==> src/rtl/serializer_rr_arbiter.sv <==
// Round-robin arbiter sharing one serializer between NUM_REQ parallel-word requesters.
// Optional watchdog on the serializer start handshake: define SER_ARB_TIMEOUT_EN.
//
// state      | meaning
// -----------+---------------------------------------------------------------
// IDLE       | serializer free; grant next requester and capture its word
// ISSUE      | present held word with ser_val_o until the serializer takes it
// WAIT_START | word handed off; waiting for ser_busy_i to rise
// WAIT_END   | burst in progress; waiting for ser_busy_i to fall
module serializer_rr_arbiter #(
    parameter int NUM_REQ        = 4,
    parameter int DATA_BUS_WIDTH = 16,
    parameter int DATA_MOD_WIDTH = 4,
    parameter int TIMEOUT_CYC    = 4
) (
    input  logic                               clk_i,
    input  logic                               arst_ni,
    input  logic [NUM_REQ*DATA_BUS_WIDTH-1:0]  req_data_i,
    input  logic [NUM_REQ*DATA_MOD_WIDTH-1:0]  req_mod_i,
    input  logic [NUM_REQ-1:0]                 req_val_i,
    output logic [NUM_REQ-1:0]                 req_ready_o,
    output logic [NUM_REQ-1:0]                 req_drop_o,
    output logic [$clog2(NUM_REQ)-1:0]         grant_idx_o,
    output logic                               active_o,
    output logic [DATA_BUS_WIDTH-1:0]          ser_data_o,
    output logic [DATA_MOD_WIDTH-1:0]          ser_mod_o,
    output logic                               ser_val_o,
    input  logic                               ser_busy_i,
    output logic                               timeout_o
);

    localparam int IDX_W = $clog2(NUM_REQ);

    if (NUM_REQ < 2 || NUM_REQ > 16) begin : g_bad_num_req
        $error("serializer_rr_arbiter: NUM_REQ must be 2..16");
    end
    if (TIMEOUT_CYC < 1) begin : g_bad_timeout
        $error("serializer_rr_arbiter: TIMEOUT_CYC must be at least 1");
    end

    typedef enum logic [1:0] {
        ST_IDLE       = 2'd0,
        ST_ISSUE      = 2'd1,
        ST_WAIT_START = 2'd2,
        ST_WAIT_END   = 2'd3
    } state_t;

    state_t                      state;
    logic [IDX_W-1:0]            rr_ptr;
    logic [IDX_W-1:0]            grant_idx;
    logic [DATA_BUS_WIDTH-1:0]   hold_data;
    logic [DATA_MOD_WIDTH-1:0]   hold_mod;
    logic [NUM_REQ-1:0]          drop_q;

    logic [DATA_BUS_WIDTH-1:0]   req_word [NUM_REQ];
    logic [DATA_MOD_WIDTH-1:0]   req_mod  [NUM_REQ];

    logic                        win_found;
    logic [IDX_W-1:0]            win_idx;
    logic [NUM_REQ-1:0]          win_onehot;
    logic                        grant;
    logic                        win_drop;
    int                          cand_sum;

    for (genvar k = 0; k < NUM_REQ; k++) begin : g_unpack
        assign req_word[k] = req_data_i[k*DATA_BUS_WIDTH +: DATA_BUS_WIDTH];
        assign req_mod[k]  = req_mod_i[k*DATA_MOD_WIDTH +: DATA_MOD_WIDTH];
    end

    // Search starts one past the last winner; explicit wrap keeps unused indices out
    // when NUM_REQ is not a power of two.
    always_comb begin
        win_found = 1'b0;
        win_idx   = '0;
        cand_sum  = 0;
        for (int i = 1; i <= NUM_REQ; i++) begin
            cand_sum = int'(rr_ptr) + i;
            if (cand_sum >= NUM_REQ) begin
                cand_sum = cand_sum - NUM_REQ;
            end
            if (!win_found && req_val_i[IDX_W'(cand_sum)]) begin
                win_found = 1'b1;
                win_idx   = IDX_W'(cand_sum);
            end
        end
    end

    assign win_onehot = NUM_REQ'(1) << win_idx;
    assign grant      = (state == ST_IDLE) && !ser_busy_i && win_found;
    assign win_drop   = (req_mod[win_idx] == DATA_MOD_WIDTH'(1)) ||
                        (req_mod[win_idx] == DATA_MOD_WIDTH'(2));

    // Ready is combinational; gating with the reset keeps it low while reset is held.
    assign req_ready_o = (arst_ni && grant) ? win_onehot : '0;
    assign req_drop_o  = drop_q;
    assign grant_idx_o = grant_idx;
    assign active_o    = (state != ST_IDLE);
    assign ser_val_o   = (state == ST_ISSUE);
    assign ser_data_o  = hold_data;
    assign ser_mod_o   = hold_mod;

`ifdef SER_ARB_TIMEOUT_EN
    localparam int TO_W = (TIMEOUT_CYC > 1) ? $clog2(TIMEOUT_CYC) : 1;

    logic [TO_W-1:0] to_cnt;
    logic            timeout_q;

    assign timeout_o = timeout_q;
`else
    assign timeout_o = 1'b0;
`endif

    always_ff @(posedge clk_i or negedge arst_ni) begin
        if (!arst_ni) begin
            state     <= ST_IDLE;
            rr_ptr    <= IDX_W'(NUM_REQ - 1);
            grant_idx <= '0;
            hold_data <= '0;
            hold_mod  <= '0;
            drop_q    <= '0;
`ifdef SER_ARB_TIMEOUT_EN
            to_cnt    <= '0;
            timeout_q <= 1'b0;
`endif
        end else begin
            drop_q <= '0;
`ifdef SER_ARB_TIMEOUT_EN
            timeout_q <= 1'b0;
`endif
            case (state)
                ST_IDLE: begin
                    if (grant) begin
                        hold_data <= req_word[win_idx];
                        hold_mod  <= req_mod[win_idx];
                        grant_idx <= win_idx;
                        rr_ptr    <= win_idx;
                        if (win_drop) begin
                            drop_q <= win_onehot;
                        end else begin
                            state <= ST_ISSUE;
                        end
                    end
                end
                ST_ISSUE: begin
                    if (!ser_busy_i) begin
                        state <= ST_WAIT_START;
`ifdef SER_ARB_TIMEOUT_EN
                        to_cnt <= TO_W'(TIMEOUT_CYC - 1);
`endif
                    end
                end
                ST_WAIT_START: begin
                    if (ser_busy_i) begin
                        state <= ST_WAIT_END;
`ifdef SER_ARB_TIMEOUT_EN
                    end else if (to_cnt == '0) begin
                        // Serializer never started: abandon the word, keep rr_ptr.
                        state     <= ST_IDLE;
                        timeout_q <= 1'b1;
                    end else begin
                        to_cnt <= to_cnt - TO_W'(1);
`endif
                    end
                end
                ST_WAIT_END: begin
                    if (!ser_busy_i) begin
                        state <= ST_IDLE;
                    end
                end
                default: state <= ST_IDLE;
            endcase
        end
    end

endmodule

==> config.mk <==
export PLATFORM = ihp-sg13g2
export DESIGN_NAME = serializer_rr_arbiter
export DESIGN_NICKNAME = d
export VERILOG_FILES = /design/src/rtl/serializer_rr_arbiter.sv
export SDC_FILE = /design/constraint.sdc
export NUM_CORES = 1
export LEC_CHECK = 0
export ABC_CLOCK_PERIOD_IN_PS = 1800
export BUFFER_PORTS_ARGS = -buffer_cell sg13g2_buf_4
export CAP_MARGIN = 20
export CORE_ASPECT_RATIO = 0.75
export CORE_UTILIZATION = 44
export CTS_CLUSTER_DIAMETER = 120
export CTS_CLUSTER_SIZE = 7
export DETAILED_ROUTE_END_ITERATION = 8
export PLACE_DENSITY = 0.76
export SKIP_CTS_REPAIR_TIMING = 1
export SLEW_MARGIN = 20
export SYNTH_ARGS = -nofsm -noshare
export SYNTH_HDL_FRONTEND = slang
export SYNTH_SLANG_ARGS = --single-unit
==> constraint.sdc <==
create_clock -name clk_i -period 1.8 [get_ports clk_i]
set_clock_uncertainty 0.2 [all_clocks]
set_input_delay 0.18 -clock clk_i [delete_from_list [all_inputs] [get_ports clk_i]]
set_output_delay 0.18 -clock clk_i [all_outputs]
set_load 0.005 [all_outputs]
# ---- Word-level counts from Yosys, hierarchy flattened
# Cells that the tools add are included.
dict set report classes {
  add_sub_neg 8
  order_cmp 9
  eq_ne 10
  shift 1
  mux 40
  bitwise_logic 1
  reduce_logical 15
}
# cell n
set op_table {}
lappend op_table {{binary-select mux 16 bit (select 2 bit)} 1}
lappend op_table {{two-way mux 16 bit} 2}
lappend op_table {{two-way mux 2 bit} 13}
lappend op_table {{two-way mux 4 bit} 6}
lappend op_table {{less-than comparator 2 x 4 -> 1 bit, second input constant} 4}
lappend op_table {{greater-or-equal comparator 3 bit, second input constant} 4}
lappend op_table {{two-way mux 1 bit} 12}
lappend op_table {{!= test 2 bit, second input constant} 5}
lappend op_table {{binary-select mux 1 bit (select 2 bit)} 4}
lappend op_table {{binary-select mux 4 bit (select 2 bit)} 1}
lappend op_table {{one-hot mux 2 bit (4 select lines)} 1}
lappend op_table {{subtractor 2 x 1 -> 2 bit, second input constant} 4}
lappend op_table {{adder 2 x 2 -> 3 bit, second input constant} 2}
lappend op_table {{logical AND 1 bit} 6}
lappend op_table {{AND reduction 5 bit} 1}
lappend op_table {{adder 2 x 3 -> 4 bit, second input constant} 1}
lappend op_table {{equality test 2 bit, second input constant} 2}
lappend op_table {{equality test 4 x 1 -> 1 bit, second input constant} 1}
lappend op_table {{equality test 4 x 2 -> 1 bit, second input constant} 1}
lappend op_table {{greater-or-equal comparator 4 x 3 -> 1 bit, second input constant} 1}
lappend op_table {{zero test 1 bit} 4}
lappend op_table {{left shift 1 x 2 -> 4 bit, first input constant} 1}
lappend op_table {{adder 2 x 1 -> 3 bit, second input constant} 1}
lappend op_table {{NOT 2 -> 3 bit} 1}
lappend op_table {{5 further kinds} 5}
dict set report word_totals {
  regBits 30
  input_bits 87
  out_inout_bits 33
  elab_cells 90
}

# ---- Longest topological paths before layout
# Gate-level depths: netlist of the first run.
dict set report depth {
  word_depth 25
  depth_mapped 9
  mapped_depth_nobuf 7
}

# ---- Least setup slack after synthesis of the first run
# OpenSTA, ideal clock, no wires.
dict set report synth_path {
  path_kind {register -> register}
  startpoint {register rr_ptr[1]}
  endpoint {register state[0]}
  setup_ns 0.119
  arrival_time_ns 1.212
  required_time_ns 1.481
  setup_slack_ns 0.269
  path_stages_with_launch 9
  path_buffers 1
  period_less_slack_ns 1.531
  path_cell_list {dfrbpq_1 -> inv_1 -> o21ai_1 -> o21ai_1 -> buf_4 -> mux4_1 -> xnor2_1 -> or3_1 -> a21o_1}
}
dict set report synth_between {
  elab_chain_cells 24
  word_cells_on_any_way 53
  cone_classes {add/sub (8); order compare (4); eq/ne (4); mux (27); bitwise (1); reduce/logical (9)}
}
# element line
set synth_lines {}
lappend synth_lines {{start, declared} 49} ;# logic [IDX_W-1:0] rr_ptr;
lappend synth_lines {{start signal, assigned} 116} ;# rr_ptr <= IDX_W'(NUM_REQ - 1);
lappend synth_lines {{start signal, assigned} 136} ;# rr_ptr <= win_idx;
lappend synth_lines {{adder 2 x 1 -> 3 bit} 77} ;# cand_sum = int'(rr_ptr) + i;
lappend synth_lines {{greater-or-equal comparator 3 bit / subtractor 2 x 1 -> 2 bit (equally long branches)} {78, 79}}
lappend synth_lines {{two-way mux 2 bit} 78} ;# if (cand_sum >= NUM_REQ) begin
lappend synth_lines {{binary-select mux 1 bit (select 2 bit)} 81} ;# if (!win_found && req_val_i[IDX_W'(cand_sum)]) begin
lappend synth_lines {{two-way mux 1 bit (implied by the code) (2 in series)} 81}
lappend synth_lines {{two-way mux 1 bit} 81}
lappend synth_lines {{zero test 1 bit} 81}
lappend synth_lines {{logical AND 1 bit} 81}
lappend synth_lines {{[... 6 more ...]} -}
lappend synth_lines {{two-way mux 2 bit} 81}
lappend synth_lines {{NOT 2 -> 3 bit (implied by the code)} {90, 91}}
lappend synth_lines {{binary-select mux 4 bit (select 2 bit)} {90, 91}}
lappend synth_lines {{two-way mux 4 bit (implied by the code) (2 in series)} {90, 91}}
lappend synth_lines {{equality test 4 x 1 -> 1 bit / equality test 4 x 2 -> 1 bit (equally long branches)} {90, 91}}
lappend synth_lines {{logical OR 1 bit} 90} ;# assign win_drop = (req_mod[win_idx] == DATA_MOD_WIDTH'(1)) ||
lappend synth_lines {{!= test 2 bit (no line)} -}
lappend synth_lines {{AND reduction 5 bit (no line) (*)} -}
lappend synth_lines {{end signal, assigned} 115} ;# state <= ST_IDLE;
lappend synth_lines {{end signal, assigned} 140} ;# state <= ST_ISSUE;
lappend synth_lines {{end signal, assigned} 146} ;# state <= ST_WAIT_START;
lappend synth_lines {{end, declared} 48} ;# state_t state;
# Every way passes the cells marked *; elsewhere a longest branch is shown, timed or not. The select of a mux whose other input is x is not followed.
# A chain may end at the register's enable or synchronous reset.

# ---- Final worst setup path of the first run
# Same ends and word-level chain as after synthesis.

==> flow_metrics.py, run 1 <==
metrics = {
    "setup_path": {
        "worst_setup_path_end_kind": "flip-flop",
        "critical_path.top_delay_family": "multiplexers",
        "critPathKind": "flip-flop to flip-flop",
        "crit_buf_inv": 2,
        "cp.arrival_ns": 1.62,
        "crit_required_ns": 1.70,
        "cp_slowest_cell": "mux4_1",
        "max_stage_delay_ns": 0.27,
        "cp_cell_sequence": "mux2_1 > a22oi_1 > o21ai_1 > buf_4 > buf_2 > mux4_1 > or3_1 > a21o_1",
        "setup.worst_path.start_class": "flip-flop",
        "cp_max_fo": 7,
    },
    "pwr": {
        "p_int_w": 0.00238,
        "sw_frac_of_total_pct": 24.0,
        "power_frac_clock_pct": 10.9,
        "p_leak_nw": 164,
        "peakVddDrop_v": 0.00520,
        "p_seq_share_pct": 45.5,
        "switchingPower_w": 0.000750,
        "power_density_nw_per_um2": 594,
        "comb_power_share_pct": 43.6,
        "finalPower_w": 0.00313,
    },
    "cts": {
        "cts_root_buf": "buf_4",
        "clock_sinks": 30,
        "tritoncts": "built",
        "cts_buffer_depth": 2,
        "clkTransAtPathRegs_ns": 0.04,
        "insertion_delay_ns": 0.22,
        "ctsHtreeMaxLevel": 3,
        "cts_inserted_buffers": 9,
    },
    "sta": {
        "min_period_ns": 1.72,
        "max_freq_mhz": 581,
        "slew_headroom_pct": 89.2,
        "setup_viol": 0,
        "tightestPinTransition_ns": 0.271,
        "fanout_violations": 0,
        "finalHoldWorstSlack_ns": 0.0142,
        "fin_crit_sh_pct": 95.6,
        "maxSlewViolCount": 0,
        "final_hold_viol_count": 0,
    },
    "route": {
        "wl_per_cell_um": 30.3,
        "drc": 0,
        "via_per_inst": 5.56,
        "dr_total_vias": 1656,
        "drt_iter0_drc": 82,
        "wl_metal3_um": 4690,
        "drt-metal2-wl_um": 4280,
        "drt-total-wl_um": 9040,
        "drtAntennaViolNets": 0,
        "wl_metal4_um": 74,
        "firstDrtPassIters": 4,
    },
    "placement": {
        "post_dp_cell_area_um2": 5050,
        "place_congestion": 0.569,
        "placed_cells": 283,
        "dp.final_hpwl_um": 7730,
        "io_buffer_count": 118,
    },
    "logic_synthesis": {
        "synth-seq-area-share_pct": 45.4,
        "ys_warn_count": 1,
        "synth.cell_area_um2": 3240,
        "synth_cell_types": 27,
        "synth_seq_cells": 30,
        "syn_area_per_cell_um2": 21.4,
        "syn_inst": 151,
        "mappedNetlistNets": 238,
    },
    "floorplanning": {
        "pin_count": 120,
        "die_w_um": 134,
        "core_area_um2": 7070,
        "start_util_pct": 45.8,
        "fp.dieH_um": 109,
        "row_count": 19,
        "fp.dieArea_um2": 14600,
        "tap_cells": 0,
    },
    "final_layout": {
        "fin_util_pct": 74.5,
        "final_cells": 298,
        "area_growth_pct": 62.6,
        "fin_area_um2": 5260,
        "nNetsFinal": 385,
        "n_antenna_cell": 0,
        "drive_above_1_share_pct": 46.0,
    },
    "grt": {
        "grtUsageTotal_pct": 8.46,
        "antenna_found_initial": 0,
        "grt_pass1_vias": 1924,
        "grt-ovfl-total": 0,
        "grt_pass1_wl_um": 13500,
        "grt_start_max_net_pins": 9,
    },
    "run": {
        "drv_cap": 0,
    },
    "worst_hold_path": {
        "hp-class": "input port to flip-flop",
    },
    "outcome": {
        "status": "finished clean",
    },
}
flip-flops by register name, summed over array words and instances (netlist names):
name / cells
rr_ptr: 2
req_drop_o: 4
state: 2
ser_mod_o: 4
grant_idx_o: 2
ser_data_o: 16
power groups by stage:
| stage | registers [W] | logic (W) | clock network [W] |
|---|---|---|---|
| global route | 0.00145 | 0.00146 | 0.000378 |
| finish | 0.00142 | 0.00136 | 0.000340 |
| global placement | 0.00144 | 0.00133 | 0 |
| CTS | 0.00143 | 0.00134 | 0.000353 |
| floorplan | 0.00140 | 0.000748 | 0 |
| detailed placement | 0.00143 | 0.00134 | 0 |
metrics by stage:
step	setup TNS (ns)	worst slack, ns
global placement	0	0.0934
floorplan	0	0.269
global route	-0.0181	-0.0176
detailed placement	0	0.0903
CTS	-0.0800	-0.0800
finish	0	0.0794
logic make-up (layout without fill, tap and decap cells):
family          after synthesis  after routing  share of synthesized area, %
compound gates               24             24                          7.85
xor+xnor                      2              2                         0.897
buf+inv                      13            160                          3.53
flops                        30             30                          45.4
mux                          37             37                          30.0
other cells                   1              1                         0.224
simple gates                 44             44                          12.1
synth_stat cells:
master | n | share of area, %
a21o_1 | 2 | 0.78
a21oi_1 | 8 | 2.2
a221oi_1 | 5 | 2.2
a22oi_1 | 1 | 0.34
and2_1 | 6 | 1.7
and3_1 | 2 | 0.78
and4_1 | 1 | 0.45
buf_1 | 5 | 1.1
buf_2 | 2 | 0.56
buf_4 | 3 | 1.3
dfrbpq_1 | 30 | 45
inv_1 | 3 | 0.50
mux2_1 | 22 | 12
mux4_1 | 15 | 18
nand2_1 | 7 | 1.6
nand2b_1 | 2 | 0.56
nand3_1 | 1 | 0.28
nor2_1 | 16 | 3.6
nor2b_1 | 4 | 1.1
nor2b_2 | 1 | 0.39
nor4_1 | 1 | 0.34
nor4_2 | 1 | 0.67
o21ai_1 | 8 | 2.2
or2_1 | 1 | 0.28
or3_1 | 1 | 0.39
tielo | 1 | 0.22
xnor2_1 | 2 | 0.90
area by class of cell:
type	instances	area (um2)
Timing Repair Buffer	146	1980
Fill cell	305	1800
Multi-Input combinational cell	107	1650
Sequential cell	30	1470
Clock buffer	9	131
Inverter	3	16.3
Clock inverter	2	10.9
Tie cell	1	7.26
final timing paths:
check / startpoint / end / slack (ns) / cells past startpoint
setup / recovery: rr_ptr[1] / state[0] / 0.08 / 8
hold / removal: req_data_i[42] / ser_data_o[10] / 0.01 / 3
setup reg to reg: rr_ptr[1] / state[0] / 0.08 / 8
hold reg to reg: state[1] / state[1] / 0.09 / 1
max in group asynchronous: arst_ni / ser_data_o[11] / 0.60 / 4
min in group asynchronous: arst_ni / ser_data_o[2] / 0.33 / 2
layer usage:
layer | track usage, % | share of wire, %
Metal2 | 18.6 | 47
Metal4 | 0 | 0.82
Metal3 | 15.5 | 52
Metal5 | 0 | 0
placed cells by master (no fill, tap or decap), types with 2 or more instances in the layout:
cell / n
buf_8: 2
o21ai_1: 8
a221oi_1: 5
xnor2_1: 2
buf_2: 4
nand2_1: 7
buf_4: 128
nor2_1: 16
nor2b_1: 4
mux2_1: 22
a21o_1: 2
dlygate4sd3_1: 2
mux4_1: 15
inv_1: 5
buf_1: 19
and2_1: 6
dfrbpq_1: 29
nand2b_1: 2
a21oi_1: 8
and3_1: 2
tightest hold or removal path: stages:
cell and delay (ns):
buf_4 0.06, a221oi_1 0.10, a21oi_1 0.06
Power figures use the tool's default switching activity.
==> run 2, diff against run 1 <==
CORE_MARGIN = 25   (was default)
CORE_UTILIZATION = 45   (was 44)
PLACE_DENSITY = 0.78   (was 0.76)
==> run 2 against run 1 <==
Register-to-register slack got worse by 0.02 ns. Total power increased by 1.5%. Clock power is 2% higher. Worst hold slack worse by 0.0050 ns. Via count down 0.91%. Count of clock-buffer cells in the layout unchanged. First-iteration DRC count fell by 29%. Setup slack worse by 0.031 ns. Flip-flop and latch count unchanged. Utilization increased by 1.2 points. Critical path depth unchanged.
==> flow_metrics.py, run 2 (synthesized netlist as in run 1, its figures left out) <==
metrics = {
    "outcome": {
        "status": "finished clean",
    },
    "cts": {
        "insertion_delay_ns": 0.22,
        "cts_inserted_buffers": 9,
        "clkTransAtPathRegs_ns": 0.04,
        "tritoncts": "built",
        "cts_root_buf": "buf_4",
        "cts_buffer_depth": 2,
        "ctsHtreeMaxLevel": 3,
        "clock_sinks": 30,
    },
    "final_layout": {
        "final_common_cell": "buf_4",
        "fin_area_um2": 5290,
        "largest_register_ffs": 16,
        "n_fill_cell": 307,
        "nNetsFinal": 383,
        "drive_above_1_share_pct": 48.3,
        "n_antenna_cell": 0,
        "mostFrequentLayoutCells": "buf_4 (132), dfrbpq_1 (29), mux2_1 (22)",
        "area_growth_pct": 63.6,
        "final_cells": 296,
    },
    "run": {
        "drv_cap": 0,
    },
    "pwr": {
        "comb_power_share_pct": 44.2,
        "p_seq_share_pct": 44.9,
        "switchingPower_w": 0.000780,
        "sw_frac_of_total_pct": 24.6,
        "peakVddDrop_v": 0.0103,
        "power_frac_clock_pct": 10.9,
        "power_density_nw_per_um2": 600,
        "p_int_w": 0.00240,
        "p_leak_nw": 158,
    },
    "setup_path": {
        "critPathKind": "flip-flop to output pin",
        "cp_max_fo": 8,
        "worst_setup_path_end_kind": "output pin",
        "crit_required_ns": 1.42,
        "cp.arrival_ns": 1.37,
        "setup.worst_path.start_class": "flip-flop",
    },
    "floorplanning": {
        "row_count": 19,
        "die_w_um": 148,
        "start_util_pct": 46.3,
        "fp.dieH_um": 123,
        "tap_cells": 0,
        "core_area_um2": 7000,
        "pin_count": 120,
        "fp.dieArea_um2": 18300,
    },
    "sta": {
        "min_period_ns": 1.75,
        "setup_viol": 0,
        "max_freq_mhz": 571,
        "fin_tns_setup_ns": 0,
        "rsz0062_at_grt": "yes",
        "fanout_violations": 0,
        "final_hold_viol_count": 0,
        "tightestPinTransition_ns": 0.311,
        "maxSlewViolCount": 0,
        "fin_crit_sh_pct": 97.3,
        "slew_headroom_pct": 87.6,
    },
    "grt": {
        "grt_start_max_net_pins": 9,
        "grt_pass1_vias": 1883,
        "grt-ovfl-total": 0,
        "grtUsageTotal_pct": 7.43,
        "antenna_found_initial": 0,
        "grt_pass1_wl_um": 14500,
    },
    "route": {
        "drt_iter0_drc": 58,
        "wl_per_cell_um": 33.8,
        "dr_total_vias": 1641,
        "drtAntennaViolNets": 0,
        "drc": 0,
        "firstDrtPassIters": 4,
        "wl_metal3_um": 5080,
        "via_per_inst": 5.54,
        "wl_metal4_um": 57,
        "drt-total-wl_um": 10000,
        "drt-metal2-wl_um": 4880,
    },
    "placement": {
        "placed_cells": 281,
        "place_congestion": 0.600,
        "dp.final_hpwl_um": 8850,
        "io_buffer_count": 118,
        "post_dp_cell_area_um2": 5050,
    },
    "worst_hold_path": {
        "hp-class": "input port to flip-flop",
    },
}
[run 2: per-layer routing]
metal / up-vias / global-route usage (%) / part of all wire, %
Metal2: 742 / 16.3 / 49
Metal5: - / 0 / 0
Metal1: 889 / - / -
Metal4: 0 / 0 / 0.57
Metal3: 10 / 13.6 / 51
[run 2: final cells by class]
cell class,count,area (um2),share of cell area [%]
Inverter,3,16.3,0.308
Tie cell,1,7.26,0.137
Sequential cell,30,1470,27.8
Clock inverter,2,10.9,0.206
Clock buffer,9,131,2.47
Multi-Input combinational cell,107,1660,31.4
Timing Repair Buffer,144,1990,37.7
[run 2: worst paths after layout]
kind	start	to	slack (ns)	depth (start not counted)
min in group asynchronous	arst_ni	grant_idx_o[1]	0.33	2
worst max register to register	rr_ptr[1]	req_drop_o[3]	0.06	9
worst min register to register	ser_data_o[10]	ser_data_o[10]	0.11	2
max in group asynchronous	arst_ni	ser_mod_o[2]	0.53	4
worst max-delay path	rr_ptr[1]	req_ready_o[1]	0.05	8
worst min-delay path	req_data_i[46]	ser_data_o[14]	0.009	3
[run 2: critical path, stage by stage, from the launching register on]
cell and delay, ns:
dfrbpq_2 0.23, nor2b_2 0.05, and2_1 0.08, o21ai_1 0.14, buf_2 0.12, buf_4 0.13, buf_4 0.12, and4_1 0.17
buf_4 0.10
[run 2: power by group through the flow]
stage	Clock, W	Combinational, W	Sequential (W)
finish	0.000347	0.00140	0.00142
global route	0.000380	0.00151	0.00146
CTS	0.000352	0.00137	0.00143
detailed placement	0	0.00136	0.00144
global placement	0	0.00134	0.00143
floorplan	0	0.000748	0.00140
[run 2: through the flow]
stage | utilization (%) | total power, W | worst slack, ns | hold slack, ns
after floorplan | - | 0.00215 | 0.269 | 0.0681
after global placement | 72.1 | 0.00277 | 0.0695 | 0.0796
after detailed placement | 72.1 | 0.00280 | -0.0385 | 0.0972
after CTS | 74.2 | 0.00315 | -0.144 | -0.0439
after global routing | 75.7 | 0.00334 | -0.00650 | 0.00488
final | 75.7 | 0.00318 | 0.0486 | 0.00926
==> run 3, diff against run 2 <==
RECOVER_POWER = 50   (was default)
==> run 3 against run 2 <==
Sequential power about the same. Global-route usage unchanged. Maximum frequency up 0.19%.
==> flow_metrics.py, run 3 (synthesized netlist as in run 1, its figures left out) <==
metrics = {
    "outcome": {
        "status": "finished clean",
    },
    "grt": {
        "antenna_found_initial": 0,
        "grt_pass1_vias": 1883,
        "grtUsageTotal_pct": 7.43,
        "grt-ovfl-total": 0,
        "grt_pass1_wl_um": 14500,
        "grt_start_max_net_pins": 9,
    },
    "cts": {
        "clkTransAtPathRegs_ns": 0.04,
        "tritoncts": "built",
        "clock_sinks": 30,
        "insertion_delay_ns": 0.22,
        "cts_root_buf": "buf_4",
        "ctsHtreeMaxLevel": 3,
        "cts_inserted_buffers": 9,
        "cts_buffer_depth": 2,
    },
    "final_layout": {
        "n_antenna_cell": 0,
        "drive_above_1_share_pct": 39.2,
        "mostFrequentLayoutCells": "buf_4 (105), dfrbpq_1 (29), dlygate4sd2_1 (24)",
        "regArea_um2": 1470,
        "final_cells": 296,
        "area_growth_pct": 62.9,
        "fin_area_um2": 5270,
        "nNetsFinal": 383,
        "multi_input_area_um2": 1660,
        "n_fill_cell": 310,
        "final_common_cell": "buf_4",
        "largest_register_ffs": 16,
    },
    "setup_path": {
        "cp_max_fo": 8,
        "cp_slowest_cell": "dfrbpq_2",
        "cp-startpoint": "rr_ptr[1]",
        "worst_setup_path_end_kind": "output pin",
        "path_common_cell": "buf_4",
        "r2r_cells": 9,
        "r2r_start": "rr_ptr[1]",
        "r2r_slack_ns": 0.06,
        "cp.arrival_ns": 1.37,
        "cp.depth": 8,
        "crit_required_ns": 1.42,
        "reg2reg_to": "req_drop_o[3]",
        "critPathKind": "flip-flop to output pin",
        "setup.worst_path.start_class": "flip-flop",
        "cp_cell_sequence": "nor2b_2 > and2_1 > o21ai_1 > buf_2 > buf_4 > buf_4 > and4_1 > buf_4",
        "crit_buf_inv": 4,
        "critical_path.top_delay_family": "buffers and inverters",
        "max_stage_delay_ns": 0.23,
    },
    "run": {
        "drv_cap": 0,
    },
    "route": {
        "dr_total_vias": 1651,
        "firstDrtPassIters": 4,
        "drt_iter0_drc": 60,
        "drtAntennaViolNets": 0,
        "wl_per_cell_um": 33.9,
        "via_per_inst": 5.58,
        "drt-total-wl_um": 10000,
        "drc": 0,
    },
    "placement": {
        "placed_cells": 281,
        "dp.final_hpwl_um": 8850,
        "post_dp_cell_area_um2": 5050,
        "io_buffer_count": 118,
        "place_ws_ns": -0.0385,
        "place_congestion": 0.600,
    },
    "sta": {
        "fin_crit_sh_pct": 97.1,
        "max_freq_mhz": 572,
        "tightestPinTransition_ns": 0.311,
        "fanout_violations": 0,
        "slew_headroom_pct": 87.6,
        "min_period_ns": 1.75,
        "final_hold_viol_count": 0,
        "fin_tns_setup_ns": 0,
        "setup_slack_ns": 0.0520,
        "maxSlewViolCount": 0,
        "rsz0062_at_grt": "yes",
        "setup_viol": 0,
    },
    "floorplanning": {
        "fp.dieH_um": 123,
        "die_w_um": 148,
        "row_count": 19,
        "core_area_um2": 7000,
        "pin_count": 120,
        "start_util_pct": 46.3,
        "fp.dieArea_um2": 18300,
        "tap_cells": 0,
    },
    "pwr": {
        "finalPower_w": 0.00311,
        "peakVddDrop_v": 0.0100,
        "power_density_nw_per_um2": 590,
        "p_leak_nw": 155,
    },
    "worst_hold_path": {
        "hp-class": "input port to flip-flop",
        "whs_path_depth": 3,
        "hp-start": "req_data_i[46]",
        "hold_path_end": "ser_data_o[14]",
    },
}
[run 3: cell types whose count changed in the layout (fill, tap and decap cells not counted)]
cell and delta:
buf_1 +3, buf_4 -27, dlygate4sd2_1 +24
[run 3: layout make-up]
cell class	count	share of cell area, %
clock inverter	2	0.206
inverter	3	0.310
clock buffer	9	2.48
multi-input combinational	107	31.6
timing repair buffer	144	37.4
tie	1	0.138
sequential	30	27.9
[run 3: metal layers]
metal	GRT usage, %	vias up	wire length, um
Metal4	0	0	34
Metal2	16.3	751	4910
Metal1	-	890	-
Metal3	13.6	10	5100
Metal5	0	-	0
[run 3: per-stage QoR]
step                util (%)  hold slack (ns)
finish                  75.3          0.00749
global route            75.3          0.00477
CTS                     74.2          -0.0439
detailed placement      72.1           0.0972
global placement        72.1           0.0796
floorplan                  -           0.0681
[run 3: tightest hold or removal path, stage by stage]
cell and delay [ns]:
buf_4 0.06, a221oi_1 0.10, a21oi_1 0.07
[run 3: worst max-delay path by stage]
stage / endpoint / slack [ns]
6_report: req_ready_o[1] / 0.05
3_5_place_dp: ser_data_o[7] / -0.04
2_1_floorplan: state[0] / 0.27
4_1_cts: req_ready_o[1] / -0.14
3_3_place_gp: ser_data_o[0] / 0.07
5_1_grt: req_ready_o[1] / -0.006
[run 3: power by group]
group / internal, W / total (W) / switching (W)
Sequential: 0.00130 / 0.00140 / 0.000105
Combinational: 0.000864 / 0.00136 / 0.000495
Clock: 0.000186 / 0.000349 / 0.000163
Total: 0.00235 / 0.00311 / 0.000763
